[src/rtl/mem_arb_pkg.sv]
// Shared types and constants for the byte-wide memory arbiter.
// Holds the sequencer state enum, LSB size codes, the I/O window tag and a size decoder.
package mem_arb_pkg;

  typedef enum logic [2:0] {
    IDLE    = 3'd0,
    IC_RD   = 3'd1,
    LSB_RD  = 3'd2,
    LSB_WR  = 3'd3,
    IO_WAIT = 3'd4
  } state_e;

  localparam logic [1:0] SZ_B = 2'd0;
  localparam logic [1:0] SZ_H = 2'd1;
  localparam logic [1:0] SZ_W = 2'd2;

  // mem_a[17:16] value that selects the I/O window
  localparam logic [1:0] IO_HI = 2'b11;

  // Size code 3 is treated as a full word
  function automatic logic [2:0] size_bytes(input logic [1:0] sz);
    case (sz)
      SZ_B:    return 3'd1;
      SZ_H:    return 3'd2;
      default: return 3'd4;
    endcase
  endfunction

endpackage

[src/rtl/mem_arb_grant.sv]
// Request arbitration for the memory arbiter: picks IC or LSB while the sequencer is idle.
// Ports: clk, rst, rdy, idle, rollback, ic_req/lsb_req, ic_done/lsb_done in; grant_ic/grant_lsb out.
// MEM_ARB_RR_EN selects round-robin; otherwise LSB has fixed priority over IC.
module mem_arb_grant
  import mem_arb_pkg::*;
(
  input  logic clk,
  input  logic rst,
  input  logic rdy,
  input  logic idle,
  input  logic rollback,
  input  logic ic_req,
  input  logic lsb_req,
  input  logic ic_done,
  input  logic lsb_done,
  output logic grant_ic,
  output logic grant_lsb
);

  logic ic_cand;
  logic lsb_cand;

  // A requester whose done is still visible is dropping its request
  assign ic_cand  = idle & ~rollback & ic_req  & ~ic_done;
  assign lsb_cand = idle & ~rollback & lsb_req & ~lsb_done;

`ifdef MEM_ARB_RR_EN
  logic last_ic_q;
  logic last_ic_d;

  // Last-grant bit follows each completed access
  always_comb begin
    last_ic_d = last_ic_q;
    if (ic_done) begin
      last_ic_d = 1'b1;
    end else if (lsb_done) begin
      last_ic_d = 1'b0;
    end
  end

  always_ff @(posedge clk or posedge rst) begin
    if (rst) begin
      last_ic_q <= 1'b0;
    end else if (rdy) begin
      last_ic_q <= last_ic_d;
    end
  end

  always_comb begin
    grant_lsb = lsb_cand & (~ic_cand | last_ic_q);
    grant_ic  = ic_cand  & (~lsb_cand | ~last_ic_q);
  end
`else
  always_comb begin
    grant_lsb = lsb_cand;
    grant_ic  = ic_cand & ~lsb_cand;
  end
`endif

endmodule

[src/rtl/mem_arbiter.sv]
// Owner of the byte-wide RAM/IO port: serialises IC and LSB accesses into byte cycles.
// Ports: clk, rst, rdy; mem_din/mem_dout/mem_a/mem_wr; io_buffer_full; ic_* and lsb_* requester
// ports; rollback. Optional macro MEM_ARB_RR_EN enables round-robin arbitration.
module mem_arbiter #(
  parameter int         ADDR_W = 32,
  parameter logic [1:0] IO_HI  = mem_arb_pkg::IO_HI
) (
  input  logic              clk,
  input  logic              rst,
  input  logic              rdy,
  input  logic [7:0]        mem_din,
  output logic [7:0]        mem_dout,
  output logic [ADDR_W-1:0] mem_a,
  output logic              mem_wr,
  input  logic              io_buffer_full,
  input  logic              ic_req,
  input  logic [ADDR_W-1:0] ic_addr,
  output logic              ic_done,
  output logic [31:0]       ic_data,
  input  logic              lsb_req,
  input  logic              lsb_we,
  input  logic [ADDR_W-1:0] lsb_addr,
  input  logic [1:0]        lsb_size,
  input  logic [31:0]       lsb_wdata,
  output logic              lsb_done,
  output logic [31:0]       lsb_rdata,
  input  logic              rollback
);

  import mem_arb_pkg::*;

  state_e            state_q, state_d;
  logic [ADDR_W-1:0] addr_q, addr_d;
  logic [2:0]        nb_q, nb_d;
  logic [31:0]       wdata_q, wdata_d;
  logic [2:0]        cnt_q, cnt_d;
  logic [31:0]       buf_q, buf_d;
  logic [ADDR_W-1:0] mem_a_q, mem_a_d;
  logic [7:0]        mem_dout_q, mem_dout_d;
  logic              mem_wr_q, mem_wr_d;
  logic              ic_done_q, ic_done_d;
  logic              lsb_done_q, lsb_done_d;
  logic [31:0]       ic_data_q, ic_data_d;
  logic [31:0]       lsb_rdata_q, lsb_rdata_d;

  logic              grant_ic;
  logic              grant_lsb;
  logic [2:0]        nxt;
  logic [1:0]        bi;
  logic [ADDR_W-1:0] wr_a;
  logic [7:0]        wr_b;
  logic              io_addr;
  logic              lsb_io;

  mem_arb_grant u_grant (
    .clk       (clk),
    .rst       (rst),
    .rdy       (rdy),
    .idle      (state_q == IDLE),
    .rollback  (rollback),
    .ic_req    (ic_req),
    .lsb_req   (lsb_req),
    .ic_done   (ic_done_q),
    .lsb_done  (lsb_done_q),
    .grant_ic  (grant_ic),
    .grant_lsb (grant_lsb)
  );

  always_comb begin
    state_d     = state_q;
    addr_d      = addr_q;
    nb_d        = nb_q;
    wdata_d     = wdata_q;
    cnt_d       = cnt_q;
    buf_d       = buf_q;
    mem_a_d     = mem_a_q;
    mem_dout_d  = mem_dout_q;
    mem_wr_d    = 1'b0;
    ic_done_d   = 1'b0;
    lsb_done_d  = 1'b0;
    ic_data_d   = ic_data_q;
    lsb_rdata_d = lsb_rdata_q;

    nxt     = cnt_q + 3'd1;
    // byte landing this edge was addressed two edges ago
    bi      = 2'(nxt - 3'd2);
    wr_a    = addr_q + ADDR_W'(cnt_q);
    wr_b    = wdata_q[{cnt_q[1:0], 3'b000} +: 8];
    io_addr = (addr_q[17:16] == IO_HI);
    lsb_io  = (lsb_addr[17:16] == IO_HI);

    unique case (state_q)
      IDLE: begin
        mem_a_d = '0;
        if (grant_lsb) begin
          addr_d  = lsb_addr;
          nb_d    = size_bytes(lsb_size);
          wdata_d = lsb_wdata;
          buf_d   = '0;
          cnt_d   = '0;
          if (!lsb_we) begin
            state_d = LSB_RD;
            mem_a_d = lsb_addr;
          end else if (lsb_io && io_buffer_full) begin
            state_d = IO_WAIT;
          end else begin
            state_d    = LSB_WR;
            mem_a_d    = lsb_addr;
            mem_dout_d = lsb_wdata[7:0];
            mem_wr_d   = 1'b1;
            cnt_d      = 3'd1;
          end
        end else if (grant_ic) begin
          addr_d  = ic_addr;
          nb_d    = 3'd4;
          buf_d   = '0;
          cnt_d   = '0;
          state_d = IC_RD;
          mem_a_d = ic_addr;
        end
      end

      IC_RD, LSB_RD: begin
        if (rollback) begin
          state_d = IDLE;
          mem_a_d = '0;
          cnt_d   = '0;
        end else begin
          cnt_d = nxt;
          // park on 0 once all bytes are issued so no I/O address repeats
          mem_a_d = (nxt < nb_q) ? addr_q + ADDR_W'(nxt) : '0;
          if (nxt >= 3'd2) begin
            buf_d[{bi, 3'b000} +: 8] = mem_din;
          end
          if (nxt == nb_q + 3'd1) begin
            state_d = IDLE;
            cnt_d   = '0;
            if (state_q == IC_RD) begin
              ic_done_d = 1'b1;
              ic_data_d = buf_d;
            end else begin
              lsb_done_d  = 1'b1;
              lsb_rdata_d = buf_d;
            end
          end
        end
      end

      LSB_WR: begin
        if (cnt_q == nb_q) begin
          state_d    = IDLE;
          cnt_d      = '0;
          mem_a_d    = '0;
          lsb_done_d = 1'b1;
        end else if (io_addr && io_buffer_full) begin
          state_d = IO_WAIT;
          mem_a_d = '0;
        end else begin
          mem_a_d    = wr_a;
          mem_dout_d = wr_b;
          mem_wr_d   = 1'b1;
          cnt_d      = nxt;
        end
      end

      IO_WAIT: begin
        if (!io_buffer_full) begin
          state_d    = LSB_WR;
          mem_a_d    = wr_a;
          mem_dout_d = wr_b;
          mem_wr_d   = 1'b1;
          cnt_d      = nxt;
        end
      end

      default: begin
        state_d = IDLE;
        mem_a_d = '0;
        cnt_d   = '0;
      end
    endcase
  end

  always_ff @(posedge clk or posedge rst) begin
    if (rst) begin
      state_q     <= IDLE;
      addr_q      <= '0;
      nb_q        <= '0;
      wdata_q     <= '0;
      cnt_q       <= '0;
      buf_q       <= '0;
      mem_a_q     <= '0;
      mem_dout_q  <= '0;
      mem_wr_q    <= 1'b0;
      ic_done_q   <= 1'b0;
      lsb_done_q  <= 1'b0;
      ic_data_q   <= '0;
      lsb_rdata_q <= '0;
    end else if (rdy) begin
      state_q     <= state_d;
      addr_q      <= addr_d;
      nb_q        <= nb_d;
      wdata_q     <= wdata_d;
      cnt_q       <= cnt_d;
      buf_q       <= buf_d;
      mem_a_q     <= mem_a_d;
      mem_dout_q  <= mem_dout_d;
      mem_wr_q    <= mem_wr_d;
      ic_done_q   <= ic_done_d;
      lsb_done_q  <= lsb_done_d;
      ic_data_q   <= ic_data_d;
      lsb_rdata_q <= lsb_rdata_d;
    end
  end

  assign mem_a     = mem_a_q;
  assign mem_dout  = mem_dout_q;
  assign mem_wr    = mem_wr_q;
  assign ic_done   = ic_done_q;
  assign ic_data   = ic_data_q;
  assign lsb_done  = lsb_done_q;
  assign lsb_rdata = lsb_rdata_q;

endmodule

[config.mk]
export PLATFORM = asap7
export DESIGN_NAME = mem_arbiter
export DESIGN_NICKNAME = d
export VERILOG_FILES = /design/src/rtl/mem_arb_pkg.sv /design/src/rtl/mem_arb_grant.sv /design/src/rtl/mem_arbiter.sv
export SDC_FILE = /design/constraint.sdc
export NUM_CORES = 1
export LEC_CHECK = 0
export ABC_AREA = 0
export BUFFER_PORTS_ARGS = -buffer_cell BUFx2_ASAP7_75t_R
export CAP_MARGIN = 20
export CORE_MARGIN = 1
export CORE_UTILIZATION = 50
export CORNER = BC
export CTS_BUF_LIST = BUFx4_ASAP7_75t_R BUFx8_ASAP7_75t_R
export CTS_CLUSTER_DIAMETER = 50
export DETAILED_ROUTE_END_ITERATION = 7
export PLACE_DENSITY = 0.76
export SLEW_MARGIN = 20
export SYNTH_ARGS = -nofsm -noshare
export SYNTH_HDL_FRONTEND = slang
export SYNTH_SLANG_ARGS = --single-unit
[constraint.sdc]
# times in ps, capacitances in fF
create_clock -name clk -period 397 [get_ports clk]
set_input_delay 19.85 -clock clk [delete_from_list [all_inputs] [get_ports clk]]
set_output_delay 19.85 -clock clk [all_outputs]
set_load 5 [all_outputs]
# ---- After elaboration in Yosys (flattened, before gate mapping)
# Index checks and enable logic that the tools add are counted.
dict set report totals {
  input_bits 114
  out_inout_bits 107
  reg_bits 212
  elab_cells 136
}
dict set report classes {
  shift 3
  eq_ne 20
  n_bitwise 11
  mux 64
  addsub 6
  magnitude_cmp 2
  reduce_logical 17
}
# operator n
set op_table {}
lappend op_table {{$mux W32} 15}
lappend op_table {{$pmux W32 S4} 1}
lappend op_table {{$add A32 B3 Y32} 2}
lappend op_table {{$pmux W32 S2} 1}
lappend op_table {{$mux W3} 18}
lappend op_table {{$mux W8} 6}
lappend op_table {{$bwmux W32} 1}
lappend op_table {{$shift A8 B7 Y32 const A} 1}
lappend op_table {{$shiftx A32 B6 Y8} 1}
lappend op_table {{$shiftx A8 B7 Y32} 1}
lappend op_table {{$pmux W3 S4} 2}
lappend op_table {{$pmux W8 S3} 1}
lappend op_table {{$mux W1} 16}
lappend op_table {{$reduce_and A5 Y1} 3}
lappend op_table {{$ne A2 B2 Y1 const B} 7}
lappend op_table {{$ne A3 B3 Y1 const B} 4}
lappend op_table {{$reduce_and A4 Y1} 2}
lappend op_table {{$reduce_and A8 Y1} 1}
lappend op_table {{$neg A5 Y7} 1}
lappend op_table {{$add A3 B1 Y3 const B} 2}
lappend op_table {{$and A1 B1 Y1} 6}
lappend op_table {{$eq A3 B2 Y1 const B} 2}
lappend op_table {{$eq A3 B3 Y1} 2}
lappend op_table {{$pmux W3 S2} 1}
lappend op_table {{other kinds (18)} 26}

# ---- Longest topological paths before layout
# Gate-level depths: netlist of run 1.
dict set report depth {
  ltp_word 9
  ltp_mapped 13
  ltp_nobuf 10
}

# ---- Modules after synthesis
# A second synthesis of run 1 with hierarchy kept.
dict set report hier_totals {
  hier_cells 1350
  hier_area_um2 186.274
}
# mod n_inst area_per_inst_um2 cells_each seq_area_each_um2
set modules_own_cells {}
lappend modules_own_cells {mem_arbiter 1 185.633 1344 80.365}
lappend modules_own_cells {mem_arb_grant 1 0.642 6 0.000}

# ---- Least setup slack after synthesis of run 1
# Ideal clock, no wire load.
dict set report synth_path {
  path_type {flip-flop to flip-flop}
  from {register cnt_q[1]}
  to {register mem_a_q[18] (netlist: mem_a[18])}
  synth_period_minus_slack_ps 367.4
  arrival_ps 352.0
  slack_ps 29.6
  path_stages_with_launch 14
  n_path_buf 4
  setup_time_ps 15.5
  required_ps 381.5
  cell_sequence {DFFASRHQNx1 -> BUFx4f -> BUFx2 -> BUFx2 -> OA21x2 -> OR3x1 -> FAx1 -> INVx1 -> OR4x2 -> BUFx6f -> OR4x1 -> XOR2x2 -> AOI221x1 -> AOI22x1}
}
dict set report synth_between {
  elab_chain_cells 5
  elab_cells_between_ends 11
  classes_between {3 x add/sub; 1 x order compare; 1 x eq/ne; 6 x mux}
}
# element line
set synth_rtl {}
lappend synth_rtl {{start, declared} mem_arbiter.sv:36} ;# logic [2:0] cnt_q, cnt_d;
lappend synth_rtl {{start signal, assigned} mem_arbiter.sv:204} ;# cnt_q <= cnt_d;
lappend synth_rtl {{$add A3 B1 Y3} mem_arbiter.sv:84} ;# nxt = cnt_q + 3'd1;
lappend synth_rtl {{$add A32 B3 Y32 / $lt A3 B3 Y1 (equally long branches)} mem_arbiter.sv:131} ;# mem_a_d = (nxt < nb_q) ? addr_q + ADDR_W'(nxt) : '0;
lappend synth_rtl {{$mux W32} mem_arbiter.sv:131}
lappend synth_rtl {{$mux W32} mem_arbiter.sv:124} ;# if (rollback) begin
lappend synth_rtl {{$pmux W32 S4 (*)} mem_arbiter.sv:92} ;# unique case (state_q)
lappend synth_rtl {{end signal, assigned} mem_arbiter.sv:206} ;# mem_a_q <= mem_a_d;
lappend synth_rtl {{end, declared} mem_arbiter.sv:38} ;# logic [ADDR_W-1:0] mem_a_q, mem_a_d;
# Every way passes the cells marked *; elsewhere a longest branch is shown, timed or not. The select of a mux whose other input is x is not followed.
# A chain may end at the register's enable or synchronous reset.

# ---- Final worst setup path of run 1
# Same ends and word-level chain as after synthesis.

==> results.json, run 1 <==
{
  "grt-ovfl-total": 0,
  "ys_warn_count": 1,
  "die_area_sq_um": 460,
  "grt_pass1_vias": 14800,
  "cts_resized": 0,
  "synthToLayoutAreaGrowth_pct": 29.4,
  "die_w_microns": 21.4,
  "cts-root-buf": "BUFx4",
  "grt_max_degree": 75,
  "fin_setup_tns_ps": 0,
  "hpwlAfterDp_microns": 3210,
  "cts_made_buffers": 25,
  "critPathLaunchType": "flop",
  "path_buf_inv": 4,
  "gp_congestion": 0.618,
  "worst-endpoint-required_ps": 455,
  "row_count": 71,
  "drt_first_pass_iters": 4,
  "start_util_pct": 50.9,
  "fin_nets": 2230,
  "synth_area_per_cell_sq_um": 0.136,
  "vias": 16000,
  "die_y_microns": 21.4,
  "drc": 0,
  "wirelength_m2_microns": 1620,
  "rsz0062_at_grt": "false",
  "grt_pass1_wl_microns": 7540,
  "min_period_over_period_pct": 95.3,
  "async_reset_ff_share_pct": 100,
  "vias_per_cell": 7.03,
  "wl_m3_microns": 2410,
  "synth-seq-area-share_pct": 42.5,
  "power_density_mw_per_mm2": 19900,
  "worst_pin_slew_ps": 202,
  "setup_viol": 0,
  "wl_microns": 4850,
  "fmaxAchievable_mhz": 2640,
  "ant_nets": 0,
  "stdcell_count": 2272,
  "synth-seq-cells": 212,
  "leakagePower_nw": 128,
  "portBuffers": 220,
  "crit_chain": "NOR2x1 -> XNOR2x2 -> INVx1 -> FAx1 -> INVx1 -> OR4x2 -> OR4x1 -> XOR2x2 -> AOI221x1 -> BUFx2 -> AOI22x1 -> BUFx2",
  "drive_gt1_share_pct": 45.0,
  "wl_m4_microns": 601,
  "hp-class": "input pin to async pin",
  "clk_latency_ps": 74,
  "yosysUniqueCellTypes": 41,
  "ys.flop_type": "DFFASRHQNx1",
  "cpPeakStageDelay_ps": 57,
  "finalMaxSlewViolations": 0,
  "nFillCells": 1936,
  "cts.sinks": 212,
  "clk_pin_slew_ps": 12,
  "syn_area_sq_um": 189,
  "critPathCaptureType": "flop",
  "core-area_sq_um": 372,
  "fin_util_pct": 65.8,
  "period_needed_ps": 378,
  "cts_tree": "done",
  "antenna_cells": 0,
  "drv_cap": 0,
  "slew_headroom_pct": 36.9,
  "io_pins": 221,
  "critPathSlowestCell": "DFFASRHQNx1",
  "drtIter0Drc": 352,
  "htree_levels": 1,
  "clockBufferDepth": 3,
  "finalPower_w": 0.00487,
  "crit_arrival_ps": 436,
  "irDropWorstVdd_mv": 7.31,
  "critPathTopFamily": "simple AND/OR/NAND/NOR gates",
  "run_status": "complete, no violations",
  "grt_use_total_pct": 12.5,
  "numPlacedInstances": 1870,
  "hold_violations": 0,
  "wl_per_cell_microns": 2.13,
  "worst-path-max-fanout": 15,
  "synthCells": 1386,
  "criticalPathCategory": "flop to flop",
  "finalClockSkew_ps": 5.44
}
-- metal layers --
layer  global-route usage [%]  vias up  part of all wire [%]
M7                          0        -                     0
M6                          0        0                 0.021
M5                       3.34        2                   4.4
M4                       2.65      206                    12
M3                       26.4     1275                    50
M2                       28.8     8563                    33
M1                          -     5915                     -
-- Yosys cell counts (all sizes together) (5+ instances only) --
cell type | n | area [sq um]
AO22 | 33 | 4.33
OR5 | 9 | 1.05
NOR2 | 52 | 4.55
AO21 | 120 | 10.5
OR2 | 22 | 1.92
AND2 | 51 | 4.46
AND3 | 23 | 2.01
OA22 | 18 | 2.62
OR4 | 19 | 1.95
AOI211 | 5 | 0.875
OA21 | 154 | 15.7
AND4 | 10 | 1.02
XOR2 | 27 | 4.33
AO221 | 33 | 4.81
AOI221 | 8 | 1.63
INV | 185 | 8.11
XNOR2 | 8 | 1.30
OR3 | 52 | 4.55
AO32 | 6 | 0.700
NAND2 | 154 | 13.5
BUF | 109 | 8.43
DFFASRHQN | 212 | 80.4
OA211 | 24 | 2.80
AOI21 | 8 | 0.933
OAI21 | 19 | 2.22
AOI22 | 7 | 1.02
-- placed cells by master, fill, tap and decap left out, drive strengths merged, types with 8 or more instances in the layout --
cell type / count
XOR2: 27
OA21: 154
OR3: 52
OR5: 9
AND3: 23
AND4: 10
OR4: 19
AO22: 33
INV: 189
NAND2: 154
AO21: 120
DFFASRHQN: 212
AOI221: 8
OR2: 22
OAI21: 19
OA211: 24
TIEHI: 212
XNOR2: 8
OA22: 18
NOR2: 52
AO221: 33
AOI21: 8
AND2: 51
BUF: 638
-- registers in the layout, indices dropped and copies added, names as in the netlist, 3 cells and up --
register   count
addr_q        32
mem_dout       8
cnt_q          3
wdata_q       32
buf_q         32
lsb_rdata     32
state_q        3
nb_q           3
mem_a         32
ic_data       32
-- power breakdown --
| part | internal (W) | switching (W) | total, W |
|---|---|---|---|
| sequential | 0.00120 | 0.000304 | 0.00151 |
| combinational | 0.00133 | 0.00136 | 0.00268 |
| clock | 0.000392 | 0.000290 | 0.000682 |
| total | 0.00292 | 0.00195 | 0.00487 |
-- final timing paths --
kind / start / endpoint / slack (ps) / depth (start not counted)
max: cnt_q[1] / mem_a[18] / 19 / 12
min: rst / buf_q[28] / 2 / 5
max reg2reg: cnt_q[1] / mem_a[18] / 19 / 12
min reg2reg: mem_a[21] / mem_a[21] / 40 / 1
max in group asynchronous: rst / wdata_q[24] / 280 / 6
min in group clk: rdy / lsb_done / 3 / 3
-- per-stage QoR --
step	setup slack, ps	area (sq um)	hold WS [ps]
after floorplan	29.6	198	24.7
after global placement	41.6	212	36.3
after detailed placement	36.9	212	36.5
after CTS	13.2	244	0.0185
after global routing	10.5	245	0.0805
final	18.7	245	1.99
-- worst min-delay path: stages --
cell and delay (ps):
BUFx2 10, BUFx2 12, BUFx2 12, BUFx2 14, INVx4 22
-- kinds of logic after synthesis --
logic type,share of synthesized area [%]
AO/OA/AOI/OAI,26.4
buffers and inverters,8.75
other,0.0231
flip-flops,42.5
adder cells (fa/ha/maj),0.355
AND/OR/NAND/NOR,19.0
XOR/XNOR,2.98
-- area by class of cell --
class / instances / area (sq um) / share of cell area, %
Clock inverter: 4 / 0.248 / 0.101
Clock buffer: 39 / 6.09 / 2.49
Timing Repair Buffer: 599 / 44.3 / 18.1
Tap cell: 142 / 4.14 / 1.69
Multi-Input combinational cell: 879 / 92.1 / 37.6
Inverter: 185 / 8.15 / 3.33
Tie cell: 212 / 9.27 / 3.79
Sequential cell: 212 / 80.4 / 32.8
-- what timing repair did --
item	CTS	global route
hold endpoints to repair	288	9
setup buffers	0	1
endpoints found under the setup margin	0	1
hold buffers	354	4
Note: power is estimated with default switching activity, not from simulation.
==> run 2, diff against run 1 <==
--- a/config.mk
+++ b/config.mk
@@ -12,9 +12,10 @@
 export CORE_UTILIZATION = 50
 export CORNER = BC
 export CTS_BUF_LIST = BUFx4_ASAP7_75t_R BUFx8_ASAP7_75t_R
-export CTS_CLUSTER_DIAMETER = 50
+export CTS_CLUSTER_DIAMETER = 30
 export DETAILED_ROUTE_END_ITERATION = 7
 export PLACE_DENSITY = 0.76
+export RECOVER_POWER = 25
 export SLEW_MARGIN = 20
 export SYNTH_ARGS = -nofsm -noshare
 export SYNTH_HDL_FRONTEND = slang
==> run 2 against run 1 <==
  * Global-route usage is the same
  * Fmax shrank 0.12%
  * Largest power group unchanged
  * Sequential share of layout area is essentially flat
  * The flow now finishes with violations (max-capacitance violations, max-slew violations)
==> results.json, run 2 (synthesized netlist as in run 1, its figures left out) <==
{
  "run_status": "finished with violations",
  "violations": "max-capacitance violations, max-slew violations",
  "wl_microns": 4850,
  "ant_nets": 0,
  "io_pins": 221,
  "vias": 16000,
  "cpPeakStageDelay_ps": 57,
  "clk_pin_slew_ps": 12,
  "leakagePower_nw": 128,
  "fmaxAchievable_mhz": 2640,
  "row_count": 71,
  "numPlacedInstances": 1870,
  "drive_gt1_share_pct": 45.0,
  "worst_pin_slew_ps": 522,
  "power_density_mw_per_mm2": 19900,
  "hp-class": "input pin to flop",
  "irDropWorstVdd_mv": 7.30,
  "grt_max_degree": 75,
  "grt_pass1_vias": 14800,
  "die_area_sq_um": 460,
  "critPathSlowestCell": "DFFASRHQNx1",
  "wl_per_cell_microns": 2.14,
  "cts.sinks": 212,
  "cts_tree": "done",
  "antenna_cells": 0,
  "setup_viol": 0,
  "clockBufferDepth": 3,
  "synthToLayoutAreaGrowth_pct": 29.4,
  "hold_violations": 0,
  "finalHoldWorstSlack_ps": 2.55,
  "core-area_sq_um": 372,
  "finalMaxSlewViolations": 75,
  "min_period_over_period_pct": 95.4,
  "drtIter0Drc": 414,
  "fin_setup_tns_ps": 0,
  "grt_use_total_pct": 12.5,
  "grt_pass1_wl_microns": 7540,
  "crit_chain": "NOR2x1 -> XNOR2x2 -> INVx1 -> FAx1 -> INVx1 -> OR4x2 -> OR4x1 -> XOR2x2 -> AOI221x1 -> BUFx2 -> AOI22x1 -> BUFx2",
  "mostFrequentLayoutCells": "BUFx2 (581), DFFASRHQNx1 (212), TIEHIx1 (212)",
  "cts-root-buf": "BUFx4",
  "rsz0062_at_grt": "false",
  "period_needed_ps": 379,
  "crit_arrival_ps": 436,
  "cts_resized": 0,
  "drt_first_pass_iters": 4,
  "fin_nets": 2230,
  "grt-ovfl-total": 0,
  "clk_latency_ps": 74,
  "drv_cap": 1,
  "critPathLaunchType": "flop",
  "start_util_pct": 50.9,
  "cts_made_buffers": 25,
  "criticalPathCategory": "flop to flop",
  "gp_congestion": 0.618,
  "worst-endpoint-required_ps": 454,
  "stdcell_count": 2272,
  "portBuffers": 220,
  "drc": 0,
  "layout_commonest_cell": "BUFx2",
  "worst-path-max-fanout": 15,
  "die_y_microns": 21.4,
  "critPathCaptureType": "flop",
  "die_w_microns": 21.4,
  "finalClockSkew_ps": 5.34,
  "path_buf_inv": 4,
  "htree_levels": 1,
  "critPathTopFamily": "simple AND/OR/NAND/NOR gates",
  "vias_per_cell": 7.03,
  "slew_headroom_pct": -63.1,
  "hpwlAfterDp_microns": 3210
}
==> run 2: cell type report <==
class	instances	area [sq um]
sequential	212	80.4
clock inverter	4	0.248
inverter	185	8.11
tap	142	4.14
timing repair buffer	599	44.2
fill	1937	127
clock buffer	39	6.09
multi-input combinational	879	92.1
tie	212	9.27
==> run 2: worst paths after layout <==
| kind | start | endpoint | slack [ps] | depth (start not counted) |
|---|---|---|---|---|
| max in group asynchronous | rst | lsb_rdata[5] | 119 | 6 |
| min in group asynchronous | rst | buf_q[28] | 95 | 5 |
| setup reg to reg | cnt_q[1] | mem_a[18] | 18 | 12 |
| setup / recovery | cnt_q[1] | mem_a[18] | 18 | 12 |
| hold / removal | rdy | lsb_done | 3 | 3 |
| hold reg to reg | mem_a[21] | mem_a[21] | 40 | 1 |
==> run 2: layer usage <==
layer	track usage (%)	vias up	wire, microns
M1	-	5914	-
M2	28.8	8567	1630
M3	26.4	1301	2410
M4	2.65	198	598
M5	3.34	2	210
M6	0	0	3
M7	0	-	0
==> run 2: through the flow <==
step / cell area [sq um] / utilization (%) / setup WS, ps / total power, W
after floorplan: 198 / - / 29.6 / 0.00360
after global placement: 212 / 57.1 / 41.6 / 0.00393
after detailed placement: 212 / 57.1 / 36.9 / 0.00395
after CTS: 244 / 65.7 / 13.2 / 0.00485
after global routing: 245 / 65.8 / 10.5 / 0.00502
final: 245 / 65.8 / 18.3 / 0.00487
==> run 2: what timing repair did <==
item / in CTS / in global routing
setup buffers: 0 / 1
hold buffers: 354 / 4
endpoints found under the hold margin: 288 / 9
endpoints found under the setup margin: 0 / 1
==> run 2: power by group <==
group	switching (W)	internal (W)
logic	0.00136	0.00133
clock network	0.000289	0.000392
registers	0.000305	0.00120
total	0.00195	0.00292
==> run 2: tightest hold or removal path, stage by stage <==
cell and delay (ps):
BUFx2 30, OA211x2 30, INVx1 5
==> run 3, diff against run 2 <==
--- a/config.mk
+++ b/config.mk
@@ -6,7 +6,6 @@
 export NUM_CORES = 1
 export LEC_CHECK = 0
 export ABC_AREA = 0
-export BUFFER_PORTS_ARGS = -buffer_cell BUFx2_ASAP7_75t_R
 export CAP_MARGIN = 20
 export CORE_MARGIN = 1
 export CORE_UTILIZATION = 50
@@ -14,7 +13,8 @@
 export CTS_BUF_LIST = BUFx4_ASAP7_75t_R BUFx8_ASAP7_75t_R
 export CTS_CLUSTER_DIAMETER = 30
 export DETAILED_ROUTE_END_ITERATION = 7
-export PLACE_DENSITY = 0.76
+export DONT_BUFFER_PORTS = 1
+export PLACE_DENSITY = 0.7
 export RECOVER_POWER = 25
 export SLEW_MARGIN = 20
 export SYNTH_ARGS = -nofsm -noshare
==> run 3 against run 2 <==
  * The run now ends clean
  * Wire length increased by 3.0%
  * Total power up 1.4%
  * Cell count fell by 3.1%
  * Setup slack worse by 2.2 ps
  * Clock-buffer cell count increased by 2
==> results.json, run 3 (synthesized netlist as in run 1, its figures left out) <==
{
  "core-area_sq_um": 372,
  "wl_per_cell_microns": 2.27,
  "fin_nets": 2156,
  "drive_gt1_share_pct": 43.2,
  "intPower_w": 0.00296,
  "worst-path-max-fanout": 23,
  "crit_arrival_ps": 441,
  "p_seq_share_pct": 30.6,
  "p_comb_share_pct": 54.9,
  "vias_per_cell": 7.22,
  "slew_headroom_pct": 3.88,
  "cpPeakStageDelay_ps": 57,
  "drtIter0Drc": 455,
  "power.share.clock_pct": 14.5,
  "grt_pass1_vias": 13800,
  "r2r_slack_ps": 16,
  "mostFrequentLayoutCells": "BUFx2 (510), DFFASRHQNx1 (212), TIEHIx1 (212)",
  "finalClockSkew_ps": 6.66,
  "grt_max_degree": 88,
  "power_density_mw_per_mm2": 20600,
  "die_area_sq_um": 460,
  "finalPower_w": 0.00494,
  "synthToLayoutAreaGrowth_pct": 26.7,
  "leakagePower_nw": 124,
  "critPathTopFamily": "simple AND/OR/NAND/NOR gates",
  "power.switching_w": 0.00198,
  "run_status": "complete, no violations",
  "path_buf_inv": 5,
  "io_pins": 221,
  "hpwlAfterDp_microns": 3130,
  "antenna_cells": 0,
  "hp-class": "input pin to flop",
  "criticalPathCategory": "flop to flop",
  "critPathSlowestCell": "OR4x2",
  "irDropWorstVdd_mv": 5.73,
  "period_needed_ps": 381,
  "nFillCells": 1911,
  "finalMaxSlewViolations": 0,
  "drc": 0,
  "htree_levels": 1,
  "clockBufferDepth": 3,
  "portBuffers": 0,
  "min_period_over_period_pct": 96.0,
  "drv_cap": 0,
  "wl_microns": 5000,
  "crit_top_cell": "BUFx2",
  "cts.sinks": 212,
  "row_count": 71,
  "grt_pass1_wl_microns": 7370,
  "rsz0062_at_grt": "false",
  "fin_setup_tns_ps": 0,
  "grt_use_total_pct": 12.4,
  "critPathCaptureType": "flop",
  "die_y_microns": 21.4,
  "p_sw_share_pct": 40.1,
  "worst_pin_slew_ps": 308,
  "critPathLaunchType": "flop",
  "hold_violations": 0,
  "clk_latency_ps": 77,
  "crit_chain": "BUFx3 -> AND3x1 -> OR3x1 -> FAx1 -> INVx1 -> OR4x2 -> OR4x1 -> XOR2x2 -> AOI221x1 -> BUFx2 -> BUFx2 -> AOI22x1 -> BUFx2",
  "start_util_pct": 50.9,
  "grt-ovfl-total": 0,
  "layout_commonest_cell": "BUFx2",
  "ant_nets": 0,
  "cts_made_buffers": 26,
  "setup_viol": 0,
  "drt_first_pass_iters": 4,
  "vias": 15900,
  "clk_pin_slew_ps": 12,
  "fmaxAchievable_mhz": 2620,
  "cts_tree": "done",
  "gp_congestion": 0.565,
  "cts-root-buf": "BUFx4",
  "die_w_microns": 21.4,
  "worst-endpoint-required_ps": 457
}
==> run 3: cell types whose count changed in the layout (fill, tap and decap cells not counted), sizes merged <==
cell  before  now
BUF      638  565
INV      189  192
==> run 3: path summary, 6_finish.rpt <==
kind	startpoint	end	depth (start not counted)
max	cnt_q[0]	mem_a[18]	13
min	ic_addr[24]	mem_a[24]	5
max reg2reg	cnt_q[0]	mem_a[18]	13
min reg2reg	buf_q[10]	buf_q[10]	2
max in group asynchronous	rst	lsb_rdata[25]	7
min in group asynchronous	rst	addr_q[14]	7
==> run 3: final cells by class <==
class                      instances  area, sq um  area share, %
multi-input combinational        879         92.1           38.5
sequential                       212         80.4           33.5
timing repair buffer             524         38.7           16.2
tie                              212         9.27           3.87
inverter                         185         8.15           3.40
clock buffer                      41         6.37           2.66
tap                              142         4.14           1.73
clock inverter                     7        0.452          0.189
==> run 3: power groups by stage <==
stage,clock (W),sequential [W],combinational [W]
finish,0.000715,0.00151,0.00272
floorplan,0,0.00140,0.00220
global placement,0,0.00152,0.00222
detailed placement,0,0.00152,0.00223
global route,0.000750,0.00153,0.00282
CTS,0.000720,0.00150,0.00257
==> run 3: worst min-delay path, cell delays in order <==
cell,delay [ps]
BUFx2,11
AO221x1,18
BUFx2,13
OA22x2,16
BUFx2,13
==> run 3: repair_timing <==
| action | CTS | global route |
|---|---|---|
| hold buffers | 343 | 164 |
| setup buffers | 0 | 0 |
| hold endpoints to repair | 311 | 119 |
==> run 3: through the flow <==
step | utilization, % | setup WS (ps) | instances | hold WS [ps] | area [sq um]
after floorplan | - | 29.6 | 1597 | 24.7 | 198
after global placement | 52.7 | 63.7 | 1647 | 24.8 | 196
after detailed placement | 52.7 | 58.7 | 1647 | 24.9 | 196
after CTS | 61.3 | 34.2 | 2038 | -32.8 | 228
after global routing | 64.5 | 8.70 | 2202 | 0.296 | 240
final | 64.5 | 16.0 | 2202 | 4.70 | 240
==> run 3: layer usage <==
metal	track usage, %	wire length, microns	vias up	share of wire, %
M1	-	-	5773	-
M2	27.7	1630	8627	33
M3	26.0	2510	1317	50
M4	4.25	660	189	13
M5	2.60	195	0	3.9
M6	0	0	0	0
M7	0	0	-	0
